**src/rtl/mc_ctrl_pkg.sv**
```systemverilog
// Shared definitions for the handshaked multicycle controller: opcodes, ALU codes, FSM states.
package mc_ctrl_pkg;

    localparam logic [3:0] OPC_LOAD  = 4'h0;
    localparam logic [3:0] OPC_STORE = 4'h1;
    localparam logic [3:0] OPC_JUMP  = 4'h2;
    localparam logic [3:0] OPC_BRZ   = 4'h4;
    localparam logic [3:0] OPC_RTYPE = 4'h8;
    localparam logic [3:0] OPC_ADDI  = 4'hC;
    localparam logic [3:0] OPC_SUBI  = 4'hD;
    localparam logic [3:0] OPC_ANDI  = 4'hE;
    localparam logic [3:0] OPC_ORI   = 4'hF;

    localparam logic [2:0] ALU_AND = 3'b000;
    localparam logic [2:0] ALU_OR  = 3'b001;
    localparam logic [2:0] ALU_ADD = 3'b010;
    localparam logic [2:0] ALU_SUB = 3'b011;

    typedef enum logic [3:0] {
        ST_IF, ST_ID, ST_LD_MEM, ST_LD_WB, ST_ST, ST_JMP,
        ST_BRZ, ST_R_EX, ST_R_WB, ST_I_EX, ST_I_WB, ST_TRAP
    } state_e;

    // Immediate ops C..F differ only in their two low opcode bits.
    function automatic logic [2:0] imm_alu_op(input logic [1:0] sel);
        case (sel)
            2'b00:   return ALU_ADD;
            2'b01:   return ALU_SUB;
            2'b10:   return ALU_AND;
            default: return ALU_OR;
        endcase
    endfunction

endpackage

```
**src/rtl/mc_alu_decoder.sv**
```systemverilog
// One-hot R-type func decode: ALU operation, write-back controls and an illegal flag.
module mc_alu_decoder
    import mc_ctrl_pkg::*;
#(
    parameter int FUNC_W  = 9,
    parameter int ALUOP_W = 3
) (
    input  logic [FUNC_W-1:0]  func,
    output logic [ALUOP_W-1:0] alu_operation,
    output logic               reg_write,
    output logic               reg_dst,
    output logic               illegal
);

    logic [2:0] op3;

    // Exact-match compare rejects zero, multiple and high bits in one step.
    always_comb begin
        op3       = ALU_ADD;
        reg_write = 1'b0;
        reg_dst   = 1'b0;
        illegal   = 1'b0;
        case (func)
            FUNC_W'(9'h001): begin op3 = 3'b101; reg_write = 1'b1; reg_dst = 1'b1; end
            FUNC_W'(9'h002): begin op3 = 3'b100; reg_write = 1'b1; end
            FUNC_W'(9'h004): begin op3 = 3'b010; reg_write = 1'b1; end
            FUNC_W'(9'h008): begin op3 = 3'b011; reg_write = 1'b1; end
            FUNC_W'(9'h010): begin op3 = 3'b000; reg_write = 1'b1; end
            FUNC_W'(9'h020): begin op3 = 3'b001; reg_write = 1'b1; end
            FUNC_W'(9'h040): begin op3 = 3'b110; reg_write = 1'b1; end
            FUNC_W'(9'h080): begin op3 = 3'b111; end
            default:         illegal = 1'b1;
        endcase
    end

    assign alu_operation = ALUOP_W'(op3);

endmodule

```
**src/rtl/mc_controller_hs.sv**
```systemverilog
// Multicycle control FSM with req/ack memory handshake, bounded wait and sticky trap.
module mc_controller_hs
    import mc_ctrl_pkg::*;
#(
    parameter int OPC_W       = 4,
    parameter int FUNC_W      = 9,
    parameter int ALUOP_W     = 3,
    parameter int MEM_TIMEOUT = 15
) (
    input  logic               clk,
    input  logic               rst,
    input  logic [OPC_W-1:0]   opc,
    input  logic [FUNC_W-1:0]  func,
    input  logic               zero,
    input  logic               mem_ack,
    output logic               mem_req,
    output logic               mem_we,
    output logic               iord,
    output logic               ir_write,
    output logic               pc_load,
    output logic [1:0]         pc_src,
    output logic               alu_src_a,
    output logic [1:0]         alu_src_b,
    output logic [ALUOP_W-1:0] alu_operation,
    output logic               reg_dst,
    output logic               reg_write,
    output logic               mem_to_reg,
    output logic               fault
);

    localparam int               CNT_W   = $clog2(MEM_TIMEOUT + 1);
    localparam logic [CNT_W-1:0] CNT_MAX = CNT_W'(MEM_TIMEOUT);

    state_e             state_q, state_d;
    logic [CNT_W-1:0]   wait_q, wait_d;
    logic [ALUOP_W-1:0] r_op;
    logic               r_we, r_dst, func_illegal;
    logic [3:0]         opc_lo;
    logic               opc_hi_zero, mem_state, timeout;

    mc_alu_decoder #(.FUNC_W(FUNC_W), .ALUOP_W(ALUOP_W)) u_alu_dec (
        .func          (func),
        .alu_operation (r_op),
        .reg_write     (r_we),
        .reg_dst       (r_dst),
        .illegal       (func_illegal)
    );

    assign opc_lo      = opc[3:0];
    assign opc_hi_zero = ((opc >> 4) == '0);
    assign mem_state   = (state_q == ST_IF) || (state_q == ST_LD_MEM) || (state_q == ST_ST);
    // An ack arriving in the final allowed cycle still completes the access.
    assign timeout     = mem_state && !mem_ack && (wait_q == CNT_MAX);

    always_ff @(posedge clk or posedge rst) begin
        if (rst) begin
            state_q <= ST_IF;
            wait_q  <= '0;
        end else begin
            state_q <= state_d;
            wait_q  <= wait_d;
        end
    end

    always_comb begin
        state_d = state_q;
        unique case (state_q)
            ST_IF:     state_d = mem_ack ? ST_ID : (timeout ? ST_TRAP : ST_IF);
            ST_ID: begin
                state_d = ST_TRAP;
                if (opc_hi_zero) begin
                    case (opc_lo)
                        OPC_LOAD:  state_d = ST_LD_MEM;
                        OPC_STORE: state_d = ST_ST;
                        OPC_JUMP:  state_d = ST_JMP;
                        OPC_BRZ:   state_d = ST_BRZ;
                        OPC_RTYPE: state_d = ST_R_EX;
                        OPC_ADDI, OPC_SUBI, OPC_ANDI, OPC_ORI: state_d = ST_I_EX;
                        default:   state_d = ST_TRAP;
                    endcase
                end
            end
            ST_LD_MEM: state_d = mem_ack ? ST_LD_WB : (timeout ? ST_TRAP : ST_LD_MEM);
            ST_ST:     state_d = mem_ack ? ST_IF : (timeout ? ST_TRAP : ST_ST);
            ST_R_EX:   state_d = func_illegal ? ST_TRAP : ST_R_WB;
            ST_I_EX:   state_d = ST_I_WB;
            ST_TRAP:   state_d = ST_TRAP;
            ST_LD_WB, ST_JMP, ST_BRZ, ST_R_WB, ST_I_WB: state_d = ST_IF;
            default:   state_d = ST_IF;
        endcase

        wait_d = wait_q;
        if (state_d != state_q)
            wait_d = '0;
        else if (mem_state && !mem_ack && wait_q != CNT_MAX)
            wait_d = wait_q + 1'b1;
    end

    always_comb begin
        mem_req       = 1'b0;
        mem_we        = 1'b0;
        iord          = 1'b0;
        ir_write      = 1'b0;
        pc_load       = 1'b0;
        pc_src        = 2'b00;
        alu_src_a     = 1'b0;
        alu_src_b     = 2'b01;
        alu_operation = ALUOP_W'(ALU_ADD);
        reg_dst       = 1'b0;
        reg_write     = 1'b0;
        mem_to_reg    = 1'b0;
        fault         = 1'b0;
        unique case (state_q)
            ST_IF: begin
                mem_req  = 1'b1;
                ir_write = mem_ack;
                pc_load  = mem_ack;
            end
            ST_LD_MEM: begin
                mem_req = 1'b1;
                iord    = 1'b1;
            end
            ST_LD_WB: begin
                reg_write  = 1'b1;
                mem_to_reg = 1'b1;
            end
            ST_ST: begin
                mem_req = 1'b1;
                mem_we  = 1'b1;
                iord    = 1'b1;
            end
            ST_JMP: begin
                pc_src  = 2'b10;
                pc_load = 1'b1;
            end
            ST_BRZ: begin
                alu_src_a     = 1'b1;
                alu_src_b     = 2'b00;
                alu_operation = ALUOP_W'(ALU_SUB);
                pc_src        = 2'b01;
                pc_load       = zero;
            end
            ST_R_EX, ST_R_WB: begin
                alu_src_a     = 1'b1;
                alu_src_b     = 2'b00;
                alu_operation = r_op;
                reg_write     = (state_q == ST_R_WB) && r_we;
                reg_dst       = (state_q == ST_R_WB) && r_dst;
            end
            ST_I_EX, ST_I_WB: begin
                alu_src_a     = 1'b1;
                alu_src_b     = 2'b10;
                alu_operation = ALUOP_W'(imm_alu_op(opc_lo[1:0]));
                reg_write     = (state_q == ST_I_WB);
            end
            ST_TRAP:  fault = 1'b1;
            default:  ;
        endcase
    end

endmodule

```
**config.mk**
```make
export PLATFORM = ihp-sg13g2
export DESIGN_NAME = mc_controller_hs
export DESIGN_NICKNAME = d
export VERILOG_FILES = /design/src/rtl/mc_ctrl_pkg.sv /design/src/rtl/mc_alu_decoder.sv /design/src/rtl/mc_controller_hs.sv
export SDC_FILE = /design/constraint.sdc
export NUM_CORES = 1
export LEC_CHECK = 0
export ABC_AREA = 0
export BUFFER_PORTS_ARGS = -buffer_cell sg13g2_buf_2
export CORE_AREA = 18 18 81 84
export CTS_CLUSTER_SIZE = 5
export DETAILED_ROUTE_END_ITERATION = 8
export DIE_AREA = 0 0 99 102
export PLACE_DENSITY = 0.75
export SYNTH_ARGS = -nofsm -noshare
export SYNTH_HDL_FRONTEND = slang
export SYNTH_SLANG_ARGS = --single-unit
```
**constraint.sdc**
```tcl
create_clock -name clk -period 2.85 [get_ports clk]
set_clock_uncertainty 0.2 [all_clocks]
set_input_delay 0 -clock clk [delete_from_list [all_inputs] [get_ports clk]]
set_output_delay 0 -clock clk [all_outputs]
set_load 0.02 [all_outputs]
```
### Word-level counts from Yosys, hierarchy flattened

Memories as Yosys holds them, arrays and structs flattened.
Index checks and enable logic that the tools add are counted.

* register bits: 8
* ROM bits: 64
* input bits: 17
* output and inout port bits: 17
* memories kept: 1

* $add $sub $neg: 1
* eq/ne operators: 24
* mux-type cells: 27
* reductions and logical operators: 19

Memories
* (no name shown): words 16, width 4, read ports 1, clocked after Yosys merged registers in 0, write ports 0, line mc_controller_hs.sv:72 `case (opc_lo)`

Operators with widths (number)
* $mux 4: 8
* $pmux 4 s7: 1
* $pmux 3 s7: 1
* $eq 4x4->1 const B: 5
* $eq 4x3->1 const B: 4
* $mux 1: 10
* $eq 9x1->1 const B: 1
* $eq 9x2->1 const B: 1
* $eq 9x3->1 const B: 1
* $eq 9x4->1 const B: 1
* $eq 9x5->1 const B: 1
* $eq 9x6->1 const B: 1
* $eq 9x7->1 const B: 1
* $eq 9x8->1 const B: 1
* $pmux 3 s3: 1
* $eq 4x2->1 const B: 2
* $pmux 2 s2: 2
* $reduce_or 8->1: 1
* $reduce_or 7->1: 1
* $pmux 1 s3: 2
* $pmux 2 s3: 1
* $reduce_or 2->1: 3
* $reduce_or 3->1: 2
* $logic_and 1x1->1: 5
* other kinds (13): 14

### Longest topological paths before layout

Gate-level depths: netlist of the first run.

* depth in word-level cells: 10
* depth in mapped cells: 7

### Cells and area by module

From an unflattened synthesis of the first run, not the netlist that was laid out.

* cell total of the unflattened synthesis: 181
* area, all modules: 2122.5 um2

By module, submodules not included
* mc_controller_hs: times used 1, cells an instance 133, area each 1585.5 um2, seq. area each 391.9 um2
* mc_alu_decoder: times used 1, cells an instance 48, area each 537.1 um2, seq. area each 0.0 um2

### Worst setup path before layout of the first run

No wires, ideal clock.

* path type: register -> register
* start point: register state_q[1]
* end point: register wait_q[2]
* setup time: 0.118 ns
* arrival time: 0.990 ns
* required time: 2.532 ns
* setup slack: 1.541 ns
* stages on the path, launching flop included: 7
* clock period less this slack: 1.309 ns
* cells stage by stage: dfrbpq_1 buf_1 a21oi_1 nand2_1 nand3_1 a22oi_1 and3_1

* word-level cells in the longest chain between the ends: 10

Ends and longest elaborated chain
* start, declared: line mc_controller_hs.sv:34 `state_e state_q, state_d;`
* start signal, assigned: line mc_controller_hs.sv:60 `state_q <= state_d;`
* $eq 4x2->1 or $logic_not 4->1 (tied branches): line mc_controller_hs.sv:51, mc_controller_hs.sv:67
* $logic_or 1x1->1 (2 in series): line mc_controller_hs.sv:51 `assign mem_state = (state_q == ST_IF) || (state_q == ST_LD_MEM) || (state_q == ST_ST);`
* $logic_and 1x1->1: line mc_controller_hs.sv:53, mc_controller_hs.sv:95
* $logic_and 1x1->1: line mc_controller_hs.sv:53 `assign timeout = mem_state && !mem_ack && (wait_q == CNT_MAX);`
* $mux 4 (on tied branches) (2 in series): line mc_controller_hs.sv:84, mc_controller_hs.sv:68, mc_controller_hs.sv:83
* $pmux 4 s7: line mc_controller_hs.sv:67 `unique case (state_q)`
* $ne 4x4->1: line mc_controller_hs.sv:93 `if (state_d != state_q)`
* $mux 4 or $reduce_bool 2->1 (tied branches)
* end signal, assigned: line mc_controller_hs.sv:61 `wait_q <= wait_d;`
* end, declared: line mc_controller_hs.sv:35 `logic [CNT_W-1:0] wait_q, wait_d;`

Several ways; a longest one is shown, not always the timed one.
A chain may end at the register's enable or synchronous reset.

### Worst setup path in the final report of the first run

* start point: register state_q[0]
* end point: register wait_q[2]

Same word-level chain as after synthesis.

==> results of run 1 <==
[logic make-up (layout without fill, tap and decap cells)]
family / Yosys count / after routing
and+or+nand+nor: 88 / 88
AOI/OAI and AO/OA: 36 / 36
buffers and inverters: 19 / 56
xor gates and xnor gates: 13 / 13
DFF: 8 / 8
muxes: 3 / 3
[per-layer routing]
metal   share of wire, %  up-vias
Metal2                57      536
Metal5                 0        -
Metal3                39       35
Metal4               3.9        0
Metal1                 -      653
[worst min-delay path: cells and delay by family]
| family | cells | cell delay (ps) |
|---|---|---|
| buf+inv | 1 | 100 |
| simple gates | 4 | 230 |
[per-stage QoR]
step                      setup WS [ps]  utilization, %
final                              1150            56.4
after global routing                989            56.4
after CTS                          1180            56.4
after detailed placement           1190            55.3
after global placement             1270            55.3
after floorplan                    1540               -
[area by class of cell]
cell class              count  share of cell area, %
clock buffers               3                   1.20
inverters                  13                   3.21
repair buffers             40                   15.9
flip-flops and latches      8                   17.3
multi-input cells         140                   62.4
[report_power, final]
| part | total (mW) | internal (mW) | switching [mW] |
|---|---|---|---|
| sequential | 0.225 | 0.201 | 0.0237 |
| clock | 0.0438 | 0.0208 | 0.0229 |
| combinational | 0.402 | 0.158 | 0.243 |
| total | 0.670 | 0.380 | 0.290 |
[layout by cell type, fill, tap and decap left out, types with 6 or more instances in the layout]
| cell | synthesis | layout |
|---|---|---|
| xor2_1 | 7 | 7 |
| o21ai_1 | 14 | 14 |
| nor2b_1 | 6 | 6 |
| dfrbpq_1 | 8 | 8 |
| nand2b_1 | 6 | 6 |
| a21oi_1 | 10 | 10 |
| buf_2 | 0 | 36 |
| xnor2_1 | 6 | 6 |
| nor3_1 | 9 | 9 |
| nor2_1 | 19 | 19 |
| buf_1 | 3 | 6 |
| nand2_1 | 18 | 18 |
| inv_1 | 12 | 12 |
[sequential cells by signal, summed over array words and instances (netlist names)]
signal,cells
state_q,4
wait_q,4
[final timing paths]
| path | to | slack, ps | cells past startpoint |
|---|---|---|---|
| max | wait_q[2] | 1150 | 8 |
| min | state_q[3] | 30 | 5 |
| max reg2reg | wait_q[2] | 1150 | 8 |
| min reg2reg | wait_q[3] | 170 | 2 |
| max in group asynchronous | state_q[3] | 2390 | 2 |
| min in group asynchronous | wait_q[3] | 40 | 2 |
==> metrics, run 1 <==
syn_area_per_cell=between 10 and 15 sq um; Worst Path Buf+Inv=2; Syn Inst Count=167; placed cell area=between 0.002 and 0.0025 sq mm; Worst Tran Pin Value=289 ps; die area=around 0.010 sq mm; total power=0.670 mW; Root Buffer Master=buf_2; Cell Count, Final, Fillers Out=204; synth unique cells=32; Antenna diodes=0; fin crit period=1700 ps; Slew headroom=about nine tenths; setup_tns=0 ps; Max stage delay cell, worst path=a221oi_1; Area growth syn-to-layout=16.0%; worst hold start=opc[0]; global route overflow=0; Metal2 Use GR=17.5%; Routability Congestion=0.510; area of the multi-input gates=roughly 0.0014 sq mm; Wirelength per Cell=21.8 um; number of global-route vias before repair=1292; Final nets=223; Setup crit start=state_q[0]; worst hold slack=29.5 ps; P_leak=118 nW; first-pass GRT wire length=roughly 7500 um; post_cts resized=0; Bufs on Longest Clock Path=2; Detail Placement HPWL=3760 um; Most used DFF post-synth=dfrbpq_1; Starting Density=between 40 and 50%; # Max-Cap Violations=0; Total Routing Usage GR=6.44%; GRT busiest layer=Metal2; Reg clk slew, reported paths=roughly 50 ps; Synth Register Bits=8; path type of the worst setup path=reg -> reg; synthesized area=0.00195 sq mm; top cell type by total area after synthesis=dfrbpq_1; largest family of logic cells by synthesized area=simple AND/OR/NAND/NOR gates; worst ir drop on vdd=3970 uV; worst-path maximum fanout=8; max-fanout violation count=0; # fillers=247; Period Utilization, post-route=roughly 60%; worst-skew pair later-pin latency=~150 ps; CP delay by family, top=simple AND/OR/NAND/NOR gates; die span in y=around 100 um; HP Class=in -> reg; Port-buffer cells=33; Num Clock Sinks=8; initial DRC count=107; Routed WL=~4500 um; Post-synth top cells=19 x nor2_1, 18 x nand2_1, 14 x o21ai_1; fmax=a little under 600 MHz; post-synthesis xor/xnor area fraction=9.68%; Crit path arrival time=1540 ps; Core Area=between 0.004 and 0.005 sq mm; status=finished clean; mux share of post-synthesis cell area=2.79%; register area=roughly 390 sq um; Critical Path, Cell by Cell=buf_1 > buf_1 > nand2b_1 > a21oi_1 > or3_1 > a221oi_1 > xnor2_1 > and3_1; tap cell count=0; top-count cell post-synth=nor2_1; wire length on Metal3=1730 um; PwrDens=296 mW/mm^2; layout cell share with drive strength beyond 1=20.1%; ANT nets after route=0; CP required=2690 ps; setup bufs post-CTS=0; Simple-Gate Fraction of Synth Area=about two fifths; Synth Warn #=1; Setup violations, final=0; CP endpoint kind=flip-flop; hold buffers post-CTS=1; compound-cell area share of the yosys netlist=a little under a fifth; DRC Markers=0; Slowest Stage Delay on Critical Path=210 ps; Worst R2R Start=state_q[0]; Rows=17; Metal3 usage=8.92%; RSZ-0062 raised after global routing=false; CP Launch Type=flip-flop; via count=1224; cts bufs inserted=3; register area share after synthesis=20.1%; CTS tree=built; Metal4 global-route usage=0.235%; Post-Syn Nets=~180; initial antenna violation count=0; main area contributors after synthesis=dfrbpq_1 20%, nor2_1 7.1%, nand2_1 6.7%; Ports=34; critical path's most frequent cell=buf_1; Placed Cells=200; max-slew violations=0; H-Tree Depth=1; routed length on Metal2=2550 um; post-DR vias/cell=6.00; Final Cell Area=roughly 0.0023 sq mm; final hold violation count=0; Metal4 WL=174 um; Die Wd=roughly 100 um; Pre-Repair DR Iteration Count=4; Synth top area share=20.1%; largest net degree at the start of global routing=9
Power figures use the tool's default switching activity.
==> inputs of run 2 (changes only) <==
--- a/config.mk
+++ b/config.mk
@@ -5,13 +5,13 @@
 export SDC_FILE = /design/constraint.sdc
 export NUM_CORES = 1
 export LEC_CHECK = 0
-export ABC_AREA = 0
+export ABC_AREA = 1
 export BUFFER_PORTS_ARGS = -buffer_cell sg13g2_buf_2
 export CORE_AREA = 18 18 81 84
 export CTS_CLUSTER_SIZE = 5
 export DETAILED_ROUTE_END_ITERATION = 8
 export DIE_AREA = 0 0 99 102
-export PLACE_DENSITY = 0.75
+export PLACE_DENSITY = 0.7
 export SYNTH_ARGS = -nofsm -noshare
 export SYNTH_HDL_FRONTEND = slang
 export SYNTH_SLANG_ARGS = --single-unit
==> constraint.sdc (replaced) <==
create_clock -name clk -period 1.44 [get_ports clk]
set_clock_uncertainty 0.2 [all_clocks]
set_input_delay 0 -clock clk [delete_from_list [all_inputs] [get_ports clk]]
set_output_delay 0 -clock clk [all_outputs]
set_load 0.02 [all_outputs]
==> run 2 against run 1 <==
  * The run now ends with hold timing unresolved
  * Die area unchanged
  * Total power increased by 85%
  * First-iteration DRC count shrank 56%
  * Critical path type unchanged
  * Synthesized cell count decreased by 3.6%
  * Largest cell class unchanged
  * Clock power increased by 110%
==> metrics, run 2 <==
status=complete, but fails checks; failing checks=hold timing; cts bufs inserted=3; commonest non-fill, non-tap cells in the layout=36 x buf_2, 30 x nor2_1, 24 x nand2_1; Wirelength per Cell=roughly 19 um; die span in y=102 um; Ports=34; top-count cell post-synth=nor2_1; top cell type by total area after synthesis=dfrbpq_1; Starting Density=41.3%; synthesized area=0.00166 sq mm; syn_area_per_cell=~10 sq um; Slew headroom=91.1%; PwrDens=579 mW/mm^2; Bufs on Longest Clock Path=2; Critical Path, Cell by Cell=nor2_2 > nand2_2 > nand2_2 > nand3_1 > nand2b_2 > nand3_1 > nand2_2 > nand2_2 > nand2_2 > nor2_1; fin crit period=1360 ps; DRC Markers=0; Post-Syn Nets=about 180; synth unique cells=22; CP required=1270 ps; P_leak=125 nW; fin util=between 50% and 60%; first-pass GRT wire length=6130 um; worst hold slack=-1.43 ps; Setup violations, final=0; initial DRC count=47; CTS tree=built; setup_tns=0 ps; HP Class=in -> reg; Most used DFF post-synth=dfrbpq_1; initial antenna violation count=0; RSZ-0062 raised after global routing=true; Synth Register Bits=8; Post-synth top cells=32 x nor2_1, 25 x nand2_1, 23 x inv_1; Port-buffer cells=33; path type of the worst setup path=reg -> reg; layout cell share with drive strength beyond 1=between 30% and 40%; Largest regs=state_q: 4 flops, wait_q: 4 flops; Root Buffer Master=buf_2; Final nets=approximately 230; critical path's most frequent cell=nand2_2; Max stage delay cell, worst path=dfrbpq_2; Crit path arrival time=1190 ps; Die Wd=99 um; Routed WL=3830 um; register area share after synthesis=23.7%; via count=1086; Antenna diodes=0; post-DR vias/cell=5.27; Slowest Stage Delay on Critical Path=220 ps; max-slew violations=0; # Max-Cap Violations=0; Period Utilization, post-route=94.4%; commonest non-fill, non-tap cell in the layout=buf_2; final hold violation count=1; post-place setup slack=60.3 ps; Synth Warn #=1; Pre-Repair DR Iteration Count=4; Synth top area share=roughly a quarter; worst-skew pair later-pin latency=160 ps; H-Tree Depth=1; worst-path maximum fanout=6; die area=0.0101 sq mm; Area growth syn-to-layout=29.0%; number of global-route vias before repair=1065; Reg clk slew, reported paths=50 ps; CP Launch Type=flip-flop; Rows=17; Syn Inst Count=161; global route overflow=0; Num Clock Sinks=8; CP endpoint kind=flip-flop; worst ir drop on vdd=3520 uV; Detail Placement HPWL=3250 um; tap cell count=0; ANT nets after route=0; Final WS setup=80.0 ps; largest net degree at the start of global routing=9; Worst Tran Pin Value=224 ps; Core Area=0.00401 sq mm; Routability Congestion=~0.51; fmax=735 MHz; Total Routing Usage GR=under 10%; max-fanout violation count=0; main area contributors after synthesis=dfrbpq_1 24%, nor2_1 14%, nand2_1 11%
run 2: cell count changes after synthesis, moves of 5 or more:
| cell | change |
|---|---|
| nand2_1 | +7 |
| inv_1 | +11 |
| nor2_1 | +13 |
| nand3_1 | +5 |
| o21ai_1 | -11 |
| nand2_2 | +7 |
| xor2_1 | -6 |
run 2: timing repair:
item	4_1_cts	5_1_grt
hold buffers	4	0
setup buffers	0	3
endpoints found under the hold margin	3	0
gates resized for setup	0	14
endpoints found under the setup margin	0	7
run 2: cell families after synthesis:
| group | after synthesis | share of synthesized area, % |
|---|---|---|
| AO/OA/AOI/OAI | 16 | 9.09 |
| XOR/XNOR | 4 | 3.51 |
| buffers and inverters | 25 | 8.65 |
| flip-flops | 8 | 23.7 |
| AND/OR/NAND/NOR | 108 | 55.1 |
run 2: final timing paths:
path	startpoint	end	slack, ps	depth (start not counted)
max	state_q[0]	wait_q[3]	80	10
min	opc[0]	state_q[2]	-1	5
max reg2reg	state_q[0]	wait_q[3]	80	10
min reg2reg	wait_q[0]	wait_q[0]	120	2
max in group asynchronous	rst	state_q[0]	990	2
min in group asynchronous	rst	state_q[3]	30	2
run 2: stage by stage:
stage / hold WS [ps] / instances / area [sq um] / total power [mW]
2_1_floorplan: -87.0 / 161 / 1660 / 0.892
3_3_place_gp: 39.3 / 196 / 1970 / 1.10
3_5_place_dp: 42.8 / 196 / 1970 / 1.11
4_1_cts: 3.90 / 203 / 2060 / 1.21
5_1_grt: 12.3 / 206 / 2140 / 1.33
6_report: -1.43 / 206 / 2140 / 1.24
run 2: final cells by class:
cell class / instances / area, sq um
fill: 263 / 1870
multi-input combinational: 128 / 1160
sequential: 8 / 403
timing repair buffer: 42 / 401
inverter: 25 / 143
clock buffer: 3 / 27.2
run 2: worst max-delay path, delay by kind of cell (launching register included):
kind	cells	cell delay [ps]
and+or+nand+nor	10	820
DFF	1	220
run 2: where the power goes:
| group | internal (mW) | total (mW) | switching [mW] |
|---|---|---|---|
| combinational | 0.269 | 0.685 | 0.415 |
| clock | 0.0412 | 0.0906 | 0.0492 |
| sequential | 0.407 | 0.462 | 0.0552 |
run 2: routing by layer:
metal | GRT usage (%) | routed length (um) | vias up
Metal5 | 0 | 0 | -
Metal4 | 0 | 91 | 0
Metal1 | - | - | 600
Metal3 | 7.92 | 1500 | 21
Metal2 | 14.3 | 2240 | 465
==> inputs of run 3 (changes only) <==
==> constraint.sdc (replaced) <==
create_clock -name clk -period 1.19 [get_ports clk]
set_clock_uncertainty 0.2 [all_clocks]
set_input_delay 0 -clock clk [delete_from_list [all_inputs] [get_ports clk]]
set_output_delay 0 -clock clk [all_outputs]
set_load 0.02 [all_outputs]
==> run 3 against run 2 <==
  * The run ends with hold timing, setup timing unresolved
  * Clock power grew 15%
  * Combinational power rose by 72%
  * Clock-buffer cell count is the same
  * First-iteration DRC count grew to 2.6 times the previous value
  * Sequential cell count stayed put
  * Maximum frequency increased by 4.3%
  * Register-to-register slack got worse by 190 ps
  * Critical path depth is 1 higher
==> metrics, run 3 (synthesized netlist as in run 2, its figures left out) <==
failing checks=hold timing, setup timing; Crit path arrival time=1140 ps; H-Tree Depth=1; path type of the worst setup path=reg -> reg; max-slew violations=0; Setup violations, final=14; post-DR vias/cell=between 5 and 6; Port-buffer cells=33; Root Buffer Master=buf_2; hold path depth=5; P_leak=97.8 nW; fmax=767 MHz; Slew headroom=91.4%; placed cell area=0.00233 sq mm; # Max-Cap Violations=0; via count=1359; Final WS setup=-114 ps; Detail Placement HPWL=3740 um; die area=0.0101 sq mm; Wirelength per Cell=between 15 and 20 um; CTS tree=built; status=complete, but fails checks; # fillers=between 200 and 250; worst ir drop on vdd=just under 10000 uV; Period Utilization, post-route=110%; initial antenna violation count=0; commonest non-fill, non-tap cell in the layout=buf_1; register area=between 300 and 400 sq um; max-fanout violation count=0; R2R cell count=11; layout cell share with drive strength beyond 1=31.0%; CP Launch Type=flip-flop; CP endpoint kind=flip-flop; Routability Congestion=0.477; Metal4 WL=164 um; commonest non-fill, non-tap cells in the layout=65 x buf_1, 38 x buf_2, 25 x nor2_1; Die Wd=99 um; cts bufs inserted=3; die span in y=102 um; Pre-Repair DR Iteration Count=4; area of the multi-input gates=0.00121 sq mm; Worst Tran Pin Value=215 ps; initial DRC count=122; CP required=roughly 1000 ps; HP Class=in -> reg; largest net degree at the start of global routing=9; Reg clk slew, reported paths=50 ps; first-pass GRT wire length=7530 um; Antenna diodes=0; Worst R2R Start=state_q[2]; Max Used Layer=Metal5; worst-path maximum fanout=3; Final nets=287; Total Routing Usage GR=6.49%; Core Area=0.00401 sq mm; DRC Markers=0; Ports=34; wire length on Metal3=roughly 1800 um; PwrDens=about 690 mW/mm^2; worst-skew pair later-pin latency=150 ps; fin crit period=~1300 ps; global route overflow=0; Final Cell Area=around 0.0027 sq mm; Rows=17; routed length on Metal2=2780 um; final hold violation count=1; Setup crit start=state_q[2]; worst hold slack=-5.01 ps; Num Clock Sinks=8; RSZ-0062 raised after global routing=true; Starting Density=between 40 and 50%; Bufs on Longest Clock Path=2; number of global-route vias before repair=between 1000 and 1500; ANT nets after route=0; Routed WL=between 4000 and 5000 um; total power=1.83 mW; tap cell count=0; worst hold start=mem_ack; Area growth syn-to-layout=61.0%; Largest regs=state_q: 4 flops, wait_q: 4 flops
run 3: path summary, 6_finish.rpt:
kind,endpoint,slack [ps]
worst max-delay path,wait_q[3],-110
worst min-delay path,state_q[2],-5
worst max register to register,wait_q[3],-110
worst min register to register,wait_q[3],150
max in group asynchronous,state_q[1],740
min in group asynchronous,state_q[2],30
run 3: stage by stage:
step                      util (%)  worst slack, ps  std cells  setup TNS [ps]
final                         66.5             -114        268            -863
after global routing          66.5             -229        268           -2370
after CTS                     63.0             -106        259            -587
after detailed placement      58.0             -156        244            -670
after global placement        58.0            -95.8        244            -370
after floorplan                  -            -43.4        161            -192
run 3: timing repair:
item	CTS	global route
cloned	0	0
resized for setup	17	15
hold buffers	1	0
pin swaps	4	7
setup endpoints to repair	11	16
endpoints found under the hold margin	2	0
setup buffers	12	11
run 3: worst max-delay path, cell delays in order, from the launching register on:
cell and delay [ps]:
dfrbpq_2 210, inv_4 30, nor2_2 80, nand2_2 90, nand2_2 50, nand3_1 100, nand2b_1 120, nand3_1 70
nand2_2 60, nand2_2 50, nand2_2 70, nor2_1 60
run 3: area by class of cell:
cell class / instances / share of cell area, %
multi-input cells: 128 / 45.4
repair buffers: 104 / 32.9
flip-flops and latches: 8 / 15.0
inverters: 25 / 5.78
clock buffers: 3 / 1.02
run 3: routing by layer:
layer / up-vias / global-route usage (%)
Metal4: 2 / 0.329
Metal3: 45 / 8.47
Metal5: - / 0
Metal1: 723 / -
Metal2: 589 / 18.2
run 3: power by group:
group	switching, mW	internal [mW]	total [mW]
sequential	0.0555	0.488	0.543
combinational	0.650	0.534	1.18
clock	0.0543	0.0497	0.104
